--- src/rtl/prach_pkg.sv ---
// Shared constants and types for the PRACH C-Plane scheduler.
package prach_pkg;

  localparam int unsigned NUM_CC    = 3;
  localparam int unsigned NUM_ANT   = 8;
  localparam int unsigned FRAME_LEN = 614400;

  typedef struct packed {
    logic [7:0]   ant_mask;
    logic [16:0]  freq;
    logic [19:0]  time_ofs;
    logic [3:0]   nsym;
    logic [119:0] header;
  } prach_c_entry_t;

  typedef enum logic [1:0] {
    IDLE  = 2'd0,
    ARMED = 2'd1,
    ISSUE = 2'd2
  } sched_state_e;

endpackage

--- src/rtl/prach_c_sched_if.sv ---
// Decoder-side section bus, sample tick and per-CC start request bus.
interface prach_c_sched_if #(
  parameter int unsigned NUM_CC  = prach_pkg::NUM_CC,
  parameter int unsigned NUM_ANT = prach_pkg::NUM_ANT
);

  logic [NUM_CC-1:0][NUM_ANT-1:0] c_valid;
  logic [16:0]                    c_frequency_offset;
  logic [19:0]                    c_time_offset;
  logic [3:0]                     c_num_symbol;
  logic [119:0]                   c_header;
  logic                           tick_en;
  logic [19:0]                    tick_time;
  logic [NUM_CC-1:0]              start_valid;
  logic [NUM_CC-1:0]              start_ready;
  logic [NUM_CC-1:0][7:0]         start_ant_mask;
  logic [NUM_CC-1:0][16:0]        start_freq;
  logic [NUM_CC-1:0][3:0]         start_num_symbol;
  logic [NUM_CC-1:0][119:0]       start_header;
  logic [NUM_CC-1:0]              ovf_pulse;
  logic [NUM_CC-1:0]              err_pulse;

  modport master (
    output c_valid, c_frequency_offset, c_time_offset, c_num_symbol, c_header,
    output tick_en, tick_time, start_ready,
    input  start_valid, start_ant_mask, start_freq, start_num_symbol, start_header,
    input  ovf_pulse, err_pulse
  );

  modport slave (
    input  c_valid, c_frequency_offset, c_time_offset, c_num_symbol, c_header,
    input  tick_en, tick_time, start_ready,
    output start_valid, start_ant_mask, start_freq, start_num_symbol, start_header,
    output ovf_pulse, err_pulse
  );

endinterface

--- src/rtl/prach_c_sched_cc.sv ---
// One carrier: pending-section FIFO with tail merge, and the arm/issue FSM
// that releases the head entry when the frame sample counter reaches it.
module prach_c_sched_cc
  import prach_pkg::prach_c_entry_t, prach_pkg::sched_state_e,
         prach_pkg::IDLE, prach_pkg::ARMED, prach_pkg::ISSUE;
#(
  parameter int unsigned DEPTH     = 2,
  parameter int unsigned FRAME_LEN = prach_pkg::FRAME_LEN
) (
  input  logic           clk,
  input  logic           rst_n,
  input  logic           sec_valid,
  input  prach_c_entry_t sec,
  input  logic           tick_en,
  input  logic [19:0]    tick_time,
  output logic           start_valid,
  input  logic           start_ready,
  output prach_c_entry_t start_entry,
  output logic           ovf_pulse,
  output logic           err_pulse
);

  localparam int unsigned AW        = (DEPTH > 1) ? $clog2(DEPTH) : 1;
  localparam logic [AW:0] PTR_ONE   = (AW+1)'(1);
  localparam logic [AW:0] FULL_XOR  = {1'b1, {AW{1'b0}}};
  localparam logic [19:0] FRAME_LIM = 20'(FRAME_LEN);

  prach_c_entry_t mem [DEPTH];
  logic [AW:0]    wr_ptr, rd_ptr, wr_next, rd_next;
  logic [AW-1:0]  head_idx, tail_idx;
  sched_state_e   state;

  logic empty, full, empty_next, in_range, tail_in_issue;
  logic merge, merge_head, push, pop, ovf, match;
  prach_c_entry_t head_fwd;

  assign head_idx      = rd_ptr[AW-1:0];
  assign tail_idx      = wr_ptr[AW-1:0] - AW'(1);
  assign empty         = (wr_ptr == rd_ptr);
  assign full          = ((wr_ptr ^ rd_ptr) == FULL_XOR);
  assign in_range      = (sec.time_ofs < FRAME_LIM);
  assign tail_in_issue = (state == ISSUE) && ((wr_ptr - rd_ptr) == PTR_ONE);

  assign pop   = (state == ISSUE) && start_ready;
  assign merge = sec_valid && in_range && !empty && !tail_in_issue &&
                 (mem[tail_idx].time_ofs == sec.time_ofs) &&
                 (mem[tail_idx].freq == sec.freq) &&
                 (mem[tail_idx].nsym == sec.nsym);
  assign push  = sec_valid && in_range && !merge && (!full || pop);
  assign ovf   = sec_valid && in_range && !merge && full && !pop;
  assign merge_head = merge && (tail_idx == head_idx);

  assign wr_next    = push ? wr_ptr + PTR_ONE : wr_ptr;
  assign rd_next    = pop  ? rd_ptr + PTR_ONE : rd_ptr;
  assign empty_next = (wr_next == rd_next);

  // IDLE with a non-empty FIFO is checked for a match like ARMED, so an entry
  // written at N can already issue on a match at N+1.
  assign match = (state != ISSUE) && !empty && tick_en &&
                 (tick_time == mem[head_idx].time_ofs);

  // A merge into the head in the same cycle as its match must reach the output.
  always_comb begin
    head_fwd = mem[head_idx];
    if (merge_head) head_fwd.ant_mask = head_fwd.ant_mask | sec.ant_mask;
  end

  always_ff @(posedge clk) begin
    if (push)       mem[wr_ptr[AW-1:0]]     <= sec;
    else if (merge) mem[tail_idx].ant_mask <= mem[tail_idx].ant_mask | sec.ant_mask;
  end

  always_ff @(posedge clk or negedge rst_n) begin
    if (!rst_n) begin
      wr_ptr <= '0;
      rd_ptr <= '0;
    end else begin
      wr_ptr <= wr_next;
      rd_ptr <= rd_next;
    end
  end

  always_ff @(posedge clk or negedge rst_n) begin
    if (!rst_n) begin
      state       <= IDLE;
      start_valid <= 1'b0;
      start_entry <= '0;
      ovf_pulse   <= 1'b0;
      err_pulse   <= 1'b0;
    end else begin
      ovf_pulse <= ovf;
      err_pulse <= sec_valid && !in_range;
      unique case (state)
        IDLE, ARMED: begin
          if (match) begin
            state       <= ISSUE;
            start_valid <= 1'b1;
            start_entry <= head_fwd;
          end else begin
            state <= empty ? IDLE : ARMED;
          end
        end
        ISSUE: begin
          if (pop) begin
            start_valid <= 1'b0;
            state       <= empty_next ? IDLE : ARMED;
          end
        end
        default: begin
          state       <= IDLE;
          start_valid <= 1'b0;
        end
      endcase
    end
  end

endmodule

--- src/rtl/prach_c_sched.sv ---
// PRACH C-Plane scheduler: fans the shared decoder section bus out to one
// scheduler lane per carrier and collects the per-carrier start requests.
module prach_c_sched #(
  parameter int unsigned NUM_CC    = prach_pkg::NUM_CC,
  parameter int unsigned NUM_ANT   = prach_pkg::NUM_ANT,
  parameter int unsigned DEPTH     = 2,
  parameter int unsigned FRAME_LEN = prach_pkg::FRAME_LEN
) (
  input logic            clk,
  input logic            rst_n,
  prach_c_sched_if.slave bus
);

  for (genvar g = 0; g < NUM_CC; g++) begin : g_cc
    prach_pkg::prach_c_entry_t sec, iss;
    logic iss_valid, ovf, err;

    assign sec = '{ant_mask: 8'(bus.c_valid[g][NUM_ANT-1:0]),
                   freq:     bus.c_frequency_offset,
                   time_ofs: bus.c_time_offset,
                   nsym:     bus.c_num_symbol,
                   header:   bus.c_header};

    prach_c_sched_cc #(
      .DEPTH     (DEPTH),
      .FRAME_LEN (FRAME_LEN)
    ) u_cc (
      .clk         (clk),
      .rst_n       (rst_n),
      .sec_valid   (|bus.c_valid[g]),
      .sec         (sec),
      .tick_en     (bus.tick_en),
      .tick_time   (bus.tick_time),
      .start_valid (iss_valid),
      .start_ready (bus.start_ready[g]),
      .start_entry (iss),
      .ovf_pulse   (ovf),
      .err_pulse   (err)
    );

    assign bus.start_valid[g]      = iss_valid;
    assign bus.start_ant_mask[g]   = iss.ant_mask;
    assign bus.start_freq[g]       = iss.freq;
    assign bus.start_num_symbol[g] = iss.nsym;
    assign bus.start_header[g]     = iss.header;
    assign bus.ovf_pulse[g]        = ovf;
    assign bus.err_pulse[g]        = err;
  end

endmodule

--- src/flat_wrapper.sv ---
// flat-port wrapper written by rule: the top's interface ports become plain ports
module prach_c_sched_flat 
#(
  parameter int unsigned NUM_CC    = prach_pkg::NUM_CC,
  parameter int unsigned NUM_ANT   = prach_pkg::NUM_ANT,
  parameter int unsigned DEPTH     = 2,
  parameter int unsigned FRAME_LEN = prach_pkg::FRAME_LEN
)
  (clk, rst_n, bus_c_valid, bus_c_frequency_offset, bus_c_time_offset, bus_c_num_symbol, bus_c_header, bus_tick_en, bus_tick_time, bus_start_ready, bus_start_valid, bus_start_ant_mask, bus_start_freq, bus_start_num_symbol, bus_start_header, bus_ovf_pulse, bus_err_pulse);
  prach_c_sched_if #(.NUM_CC(NUM_CC), .NUM_ANT(NUM_ANT)) bus_i ();
  input logic clk;
  input logic rst_n;
  input wire logic [$bits(bus_i.c_valid)-1:0] bus_c_valid;
  input wire logic [$bits(bus_i.c_frequency_offset)-1:0] bus_c_frequency_offset;
  input wire logic [$bits(bus_i.c_time_offset)-1:0] bus_c_time_offset;
  input wire logic [$bits(bus_i.c_num_symbol)-1:0] bus_c_num_symbol;
  input wire logic [$bits(bus_i.c_header)-1:0] bus_c_header;
  input wire logic [$bits(bus_i.tick_en)-1:0] bus_tick_en;
  input wire logic [$bits(bus_i.tick_time)-1:0] bus_tick_time;
  input wire logic [$bits(bus_i.start_ready)-1:0] bus_start_ready;
  output wire logic [$bits(bus_i.start_valid)-1:0] bus_start_valid;
  output wire logic [$bits(bus_i.start_ant_mask)-1:0] bus_start_ant_mask;
  output wire logic [$bits(bus_i.start_freq)-1:0] bus_start_freq;
  output wire logic [$bits(bus_i.start_num_symbol)-1:0] bus_start_num_symbol;
  output wire logic [$bits(bus_i.start_header)-1:0] bus_start_header;
  output wire logic [$bits(bus_i.ovf_pulse)-1:0] bus_ovf_pulse;
  output wire logic [$bits(bus_i.err_pulse)-1:0] bus_err_pulse;
  assign bus_i.c_valid = bus_c_valid;
  assign bus_i.c_frequency_offset = bus_c_frequency_offset;
  assign bus_i.c_time_offset = bus_c_time_offset;
  assign bus_i.c_num_symbol = bus_c_num_symbol;
  assign bus_i.c_header = bus_c_header;
  assign bus_i.tick_en = bus_tick_en;
  assign bus_i.tick_time = bus_tick_time;
  assign bus_i.start_ready = bus_start_ready;
  assign bus_start_valid = bus_i.start_valid;
  assign bus_start_ant_mask = bus_i.start_ant_mask;
  assign bus_start_freq = bus_i.start_freq;
  assign bus_start_num_symbol = bus_i.start_num_symbol;
  assign bus_start_header = bus_i.start_header;
  assign bus_ovf_pulse = bus_i.ovf_pulse;
  assign bus_err_pulse = bus_i.err_pulse;
  prach_c_sched #(.NUM_CC(NUM_CC), .NUM_ANT(NUM_ANT), .DEPTH(DEPTH), .FRAME_LEN(FRAME_LEN)) u_core (.clk(clk), .rst_n(rst_n), .bus(bus_i));
endmodule
--- config.mk ---
export PLATFORM = asap7
export DESIGN_NAME = prach_c_sched_flat
export DESIGN_NICKNAME = d
export VERILOG_FILES = /design/src/rtl/prach_pkg.sv /design/src/rtl/prach_c_sched_if.sv /design/src/rtl/prach_c_sched_cc.sv /design/src/rtl/prach_c_sched.sv /design/src/flat_wrapper.sv
export SDC_FILE = /design/constraint.sdc
export NUM_CORES = 2
export LEC_CHECK = 0
export BUFFER_PORTS_ARGS = -buffer_cell BUFx4_ASAP7_75t_R
export CAP_MARGIN = 20
export CORE_MARGIN = 1
export CORE_UTILIZATION = 61
export CORNER = TC
export CTS_CLUSTER_SIZE = 24
export DETAILED_ROUTE_END_ITERATION = 10
export GPL_TIMING_DRIVEN = 0
export PLACE_DENSITY = 0.83
export SETUP_SLACK_MARGIN = 2.0
export SLEW_MARGIN = 20
export SYNTH_ARGS = -nofsm -noshare
export SYNTH_HDL_FRONTEND = slang
export SYNTH_SLANG_ARGS = --single-unit
--- constraint.sdc ---
# times in ps, capacitances in fF
create_clock -name clk -period 527 [get_ports clk]
set_input_delay 105.4 -clock clk [delete_from_list [all_inputs] [get_ports clk]]
set_output_delay 105.4 -clock clk [all_outputs]
set_load 1 [all_outputs]
## Word level (Yosys, flattened, before mapping)

Memory sizes are Yosys's and may differ from the RTL's.
Cells that the tools add are included.

- $add $sub $neg: 12
- Divide/modulo/power cells: 0
- Shift operators: 0
- Bitwise operators: 9
- Eq/ne operators: 42
- Magnitude comparators: 1
- Multiply operators: 0
- Reductions and logical operators: 88
- Mux-type cells: 57

Operators with widths:

| kind | count |
|---|---|
| 169-bit 2-to-1 mux | 3 |
| 169-bit OR reduction | 3 |
| 20-bit equality test | 6 |
| 17-bit equality test | 3 |
| 1-bit logical AND | 51 |
| 8-bit OR | 6 |
| 1-bit 2-to-1 mux | 30 |
| 2-bit 2-to-1 mux | 15 |
| 8-bit 2-to-1 mux | 3 |
| 8-bit OR reduction | 3 |
| 20-bit less-than comparator, second input constant | 1 |
| 2-bit inequality test, second input constant | 9 |
| 1-bit logical NOT | 16 |
| 2-bit by 1-bit adder with 2-bit output, second input constant | 6 |
| 2-bit by 1-bit equality test with 1-bit output, second input constant | 6 |
| 2-bit equality test | 6 |
| 2-bit equality test, second input constant | 6 |
| 4-bit equality test | 3 |
| 2-bit case mux with 2 select lines | 3 |
| 2-bit AND reduction | 6 |
| 2-bit logical NOT | 3 |
| 1-bit case mux with 2 select lines | 3 |
| 2-bit OR reduction | 3 |
| 2-bit subtractor | 3 |
| other kinds (4) | 12 |

- Register bits: 474
- RAM bits: 1014
- Memories kept: 3
- Bits in read-only memories: 0
- Bits of input ports: 211
- Latch bits: 0
- Output and inout port bits: 456
- Word-level logic and storage cells: 242

Memory list:

| name | depth | bits a word | rd ports | clocked after memory_dff | wr ports | RTL line | text |
|---|---|---|---|---|---|---|---|
| u_core.g_cc[0].u_cc.mem | 2 | 169 | 2 | 0 | 1 | prach_c_sched_cc.sv:28 | `prach_c_entry_t mem [DEPTH];` |
| u_core.g_cc[1].u_cc.mem | 2 | 169 | 2 | 0 | 1 | prach_c_sched_cc.sv:28 |  |
| u_core.g_cc[2].u_cc.mem | 2 | 169 | 2 | 0 | 1 | prach_c_sched_cc.sv:28 |  |

## Depth between registers and ports, before layout

- Word-level depth: 16
- Gate-level depth with buffers: 15
- Gate-level depth less buffers: 9

## Hierarchy

A second synthesis with hierarchy kept.

- Cells, all modules: 7667
- Area, all modules: 1034.480 um^2

By module, submodules not included:

| module | area each (um^2) | times used | cells each | seq. area each (um^2) |
|---|---|---|---|---|
| prach_c_sched_cc (u_core.g_cc[1].u_cc) | 348.739 | 1 | 2604 | 166.037 |
| prach_c_sched_cc (u_core.g_cc[2].u_cc) | 343.869 | 1 | 2545 | 166.037 |
| prach_c_sched_cc (u_core.g_cc[0].u_cc) | 340.560 | 1 | 2503 | 166.037 |
| prach_c_sched | 1.312 | 1 | 15 | 0.000 |

## Worst setup path after synthesis

OpenSTA, ideal clock, no wires.

- Path type: input port to flip-flop
- From: input bus_c_time_offset[17]
- To: memory u_core.g_cc[1].u_cc.mem[0][154] (netlist name)
- Buffers on the path: 6
- Library setup time: 17.1 ps
- Slack: 28.3 ps
- Required time: 509.9 ps
- Arrival: 481.6 ps
- Cell stages on the path: 15
- Cells stage by stage: BUFx2 -> AO211x2 -> OA21x2 -> BUFx3 -> NOR2x1 -> AND5x1 -> NAND3x1 -> OR4x1 -> BUFx6f -> AND3x1 -> BUFx6f -> NAND2x2 -> BUFx6f -> BUFx6f -> AO21x2

- Longest elaborated chain between the ends: 14
- Elaborated cells on any way between the ends: 19
- Those cells by class: 1 x order compare; 1 x eq/ne; 7 x mux; 10 x reduce/logical

RTL lines:

| item | RTL line | text |
|---|---|---|
| start: declaration | flat_wrapper.sv:15 | `input wire logic [$bits(bus_i.c_time_offset)-1:0] bus_c_time_offset;` |
| 20-bit less-than comparator | prach_c_sched_cc.sv:41 | `assign in_range = (sec.time_ofs < FRAME_LIM);` |
| 1-bit logical AND | prach_c_sched_cc.sv:45, prach_c_sched_cc.sv:49 |  |
| 1-bit logical AND (3 in series) | prach_c_sched_cc.sv:45 | `assign merge = sec_valid && in_range && !empty && !tail_in_issue &&` |
| 1-bit logical AND | prach_c_sched_cc.sv:46 | `(mem[tail_idx].time_ofs == sec.time_ofs) &&` |
| 1-bit logical AND | prach_c_sched_cc.sv:47 | `(mem[tail_idx].freq == sec.freq) &&` |
| 1-bit logical NOT | prach_c_sched_cc.sv:49 | `assign push = sec_valid && in_range && !merge && (!full \|\| pop);` |
| 1-bit logical AND (2 in series) | prach_c_sched_cc.sv:49 |  |
| 1-bit 2-to-1 mux | prach_c_sched_cc.sv:69 | `if (push) mem[wr_ptr[AW-1:0]] <= sec;` |
| 1-bit 2-to-1 mux (implied by the code) | prach_c_sched_cc.sv:70 | `else if (merge) mem[tail_idx].ant_mask <= mem[tail_idx].ant_mask \| sec.ant_mask;` |
| 169-bit OR reduction (no line) | n/a |  |
| 1-bit 2-to-1 mux (no line) or 2-bit 2-to-1 mux (tied branches) | n/a |  |
| end: declaration | prach_c_sched_cc.sv:28 |  |

Several ways; a longest one is shown, not always the timed one.

## Worst setup path in the final report

- From: register u_core.g_cc[0].u_cc.wr_ptr[0]
- To: memory u_core.g_cc[0].u_cc.mem[1][60] (netlist name)

- Longest elaborated chain between the ends: 15
- Elaborated cells on any way between the ends: 31
- Those cells by class: 2 x add/sub; 6 x eq/ne; 7 x mux; 1 x bitwise; 14 x reduce/logical; 1 x memory

RTL lines:

| item | RTL line | text |
|---|---|---|
| start: declaration | prach_c_sched_cc.sv:29 | `logic [AW:0] wr_ptr, rd_ptr, wr_next, rd_next;` |
| start signal: assignment | prach_c_sched_cc.sv:78 | `wr_ptr <= wr_next;` |
| parallel branches: the longest is 15 deep, another holds memory 2 x 169 bit | n/a |  |
| end: declaration | prach_c_sched_cc.sv:28 |  |

Parallel ways; which one is timed is not known.

==> results.json <==
{
  "hold_viol": 0,
  "route.vias.total": 82570,
  "final_cell_area_um2": 1236,
  "leakagePower_nw": 1168,
  "netlist_area_um2": 1057,
  "power_density_nw_per_um2": 11940,
  "hpwl_um": 22260,
  "path_clk_slew_ps": 20,
  "rsz0062_at_grt": "yes",
  "crit_path_end_kind": "flop",
  "insertion_delay_ps": 117,
  "critical_path_class": "flop to flop",
  "fin_skew_ps": 14.98,
  "grt_pass1_vias": 71790,
  "report.final.slew_viol_count": 0,
  "gp_congestion": 0.6692,
  "clock-sinks": 1488,
  "syn_inst": 8316,
  "rows": 153,
  "cts_buffer_depth": 3,
  "postPlaceCellArea_um2": 1158,
  "setup_ws_ps": -32.32,
  "yosys_warnings": 1,
  "final.min_clock_period_ps": 559.3,
  "grt_pass1_wl_um": 42870,
  "num-fill-cells": 8459,
  "ys_seq_elements": 1488,
  "start_util": 0.6153,
  "layout.cells.non_filler": 10150,
  "ant_nets": 0,
  "n_antenna_cell": 0,
  "cp.arrival_ps": 662,
  "layout-drive-gt1-share": 0.3113,
  "finalPower_mw": 14.76,
  "die_w_um": 43.63,
  "drc": 0,
  "fmax_mhz": 1788,
  "port_buffers": 652,
  "multi_input_area_um2": 465.3,
  "violations": "setup timing",
  "startpoint_type": "flop",
  "ff2ff_path_depth": 16,
  "vdd_drop_max_uv": 5337,
  "final-setup-viol-count": 514,
  "io_pins": 667,
  "drt_iter0_drc": 2288,
  "fin_crit_sh": 1.061,
  "cts_tree": "built",
  "layout-area-overhead-vs-synth_pct": 16.95,
  "cts_made_buffers": 80,
  "max-cap-violations": 0,
  "synth_area_per_cell_um2": 0.1271,
  "slew_headroom": 0.2601,
  "seq_area_frac_synth": 0.4498,
  "wl_per_cell_um": 3.032,
  "wirelength_um": 30760,
  "grt_usage": 0.1818,
  "status": "finished, violations left",
  "grt_max_degree": 103,
  "die_h_um": 43.63,
  "dr.pass1.iters": 5,
  "cts_root_buf": "BUFx8",
  "ff_latch_area_um2": 475.4,
  "hold_class": "primary input to async pin",
  "core_um2": 1718,
  "via_per_inst": 8.139,
  "crit_fanout": 5,
  "synth_cell_types": 46,
  "nets": 9907,
  "h-tree-depth": 3,
  "holdWs_ps": 9.432,
  "die-area_um2": 1903,
  "overflow": 0,
  "dp.cells": 9829,
  "tightest_slew_ps": 236.8,
  "dp_slack_ps": -115.8,
  "crit_required_ps": 630
}
cells by family (layout without fill, tap and decap cells):
logic type / after synthesis / after routing / synth area share
flip-flops: 1488 / 1488 / 0.4498
buffers and inverters: 2125 / 3098 / 0.1109
AND/OR/NAND/NOR: 1919 / 1919 / 0.1626
other: 1 / 474 / 0.00004138
XOR/XNOR: 178 / 178 / 0.02702
AO/OA/AOI/OAI: 2605 / 2605 / 0.2496
timing repair:
action | CTS | global route
hold buffers | 1 | 0
gates resized for setup | 323 | 392
hold endpoints to repair | 42 | 0
pin swaps | 13 | 65
setup buffers | 36 | 76
setup endpoints to repair | 1158 | 1206
cloned | 12 | 49
synthesized netlist by cell type (all sizes together):
master	n	area share
AND2	361	0.030
AND3	977	0.081
AND4	67	0.0065
AND5	14	0.0015
AO21	1591	0.13
AO211	1	0.00022
AO22	28	0.0035
AO221	47	0.0065
AOI21	54	0.0060
AOI211	157	0.026
AOI22	16	0.0022
AOI221	2	0.00039
BUF	669	0.051
DFFASRHQN	474	0.17
DFFHQN	1014	0.28
INV	1456	0.060
NAND2	340	0.028
NAND3	7	0.0011
NOR2	58	0.0048
NOR3	4	0.00061
OA21	620	0.060
OA211	7	0.00077
OA22	18	0.0025
OA31	5	0.0010
OAI21	41	0.0045
OAI22	18	0.0025
OR2	14	0.0012
OR3	15	0.0012
OR4	31	0.0030
OR5	31	0.0034
TIEHI	1	0.000041
XNOR2	80	0.012
XOR2	98	0.015
cells in the final DEF, fill, tap and decap left out, types with 102 or more instances in the layout:
cell	instances
AOI211x1	157
DFFHQNx1	1014
TIEHIx1	474
AO21x1	1418
AO21x2	173
BUFx3	153
AND2x2	359
OA21x2	620
INVx1	1453
BUFx2	399
BUFx6f	135
AND3x1	976
NAND2x1	331
DFFASRHQNx1	474
BUFx12f	102
BUFx4	657
power by group:
group	switching, mW	internal, mW	total, mW
registers	0.722	5.03	5.75
clock network	1.22	1.29	2.51
logic	3.00	3.50	6.50
total	4.94	9.82	14.8
flip-flops by register name (all words and copies together) (netlist names):
name                          count
u_core.g_cc.u_cc.err_pulse        3
u_core.g_cc.u_cc.mem           1014
u_core.g_cc.u_cc.ovf_pulse        3
u_core.g_cc.u_cc.rd_ptr           6
u_core.g_cc.u_cc.start_entry    447
u_core.g_cc.u_cc.start_valid      3
u_core.g_cc.u_cc.state            6
u_core.g_cc.u_cc.wr_ptr           6
worst max-delay path, cell delays in order (launching register included):
cell	delay, ps
DFFASRHQNx1	65
BUFx3	24
BUFx6f	18
BUFx4f	18
NAND2x2	9
OA211x2	45
OR4x1	39
OR5x1	48
OR4x1	38
OR5x1	55
BUFx6f	26
BUFx12f	20
BUFx12f	18
BUFx12f	18
BUFx4	45
AND3x1	18
AO21x1	21
per-stage QoR:
| stage | TNS, ps | utilization |
|---|---|---|
| 2_1_floorplan | 0 | - |
| 3_3_place_gp | -93131 | 0.6726 |
| 3_5_place_dp | -69267 | 0.6740 |
| 4_1_cts | -289.7 | 0.7028 |
| 5_1_grt | -6292 | 0.7196 |
| 6_report | -4391 | 0.7196 |
cell type report:
| cell class | instances | area share |
|---|---|---|
| well taps | 383 | 0.009036 |
| multi-input cells | 4702 | 0.3765 |
| tie cells | 474 | 0.01677 |
| clock inverters | 24 | 0.002607 |
| plain buffers | 662 | 0.05713 |
| flip-flops and latches | 1488 | 0.3846 |
| repair buffers | 832 | 0.07586 |
| inverters | 1456 | 0.05161 |
| clock buffers | 124 | 0.02593 |
worst paths after layout:
path / slack (ps) / start / end
worst max-delay path: -32 / u_core.g_cc[0].u_cc.wr_ptr[0] / u_core.g_cc[0].u_cc.mem[1][60]
worst min-delay path: 9 / rst_n / u_core.g_cc[2].u_cc.err_pulse
worst max register to register: -32 / u_core.g_cc[0].u_cc.wr_ptr[0] / u_core.g_cc[0].u_cc.mem[1][60]
worst min register to register: 55 / u_core.g_cc[1].u_cc.mem[0][125] / u_core.g_cc[1].u_cc.mem[0][125]
max in group asynchronous: 217 / rst_n / u_core.g_cc[0].u_cc.start_entry[35]
min in group clk: 22 / bus_c_valid[7] / u_core.g_cc[0].u_cc.mem[1][168]
per-layer routing:
metal / GRT usage / wire (um) / up-vias
M1: - / - / 29460
M2: 0.3996 / 9051 / 43990
M3: 0.3662 / 14520 / 7948
M4: 0.06774 / 5414 / 1098
M5: 0.05944 / 1653 / 66
M6: 0.001613 / 72 / 12
M7: 0.001420 / 51 / -
Note: power is estimated with default switching activity, not from simulation.
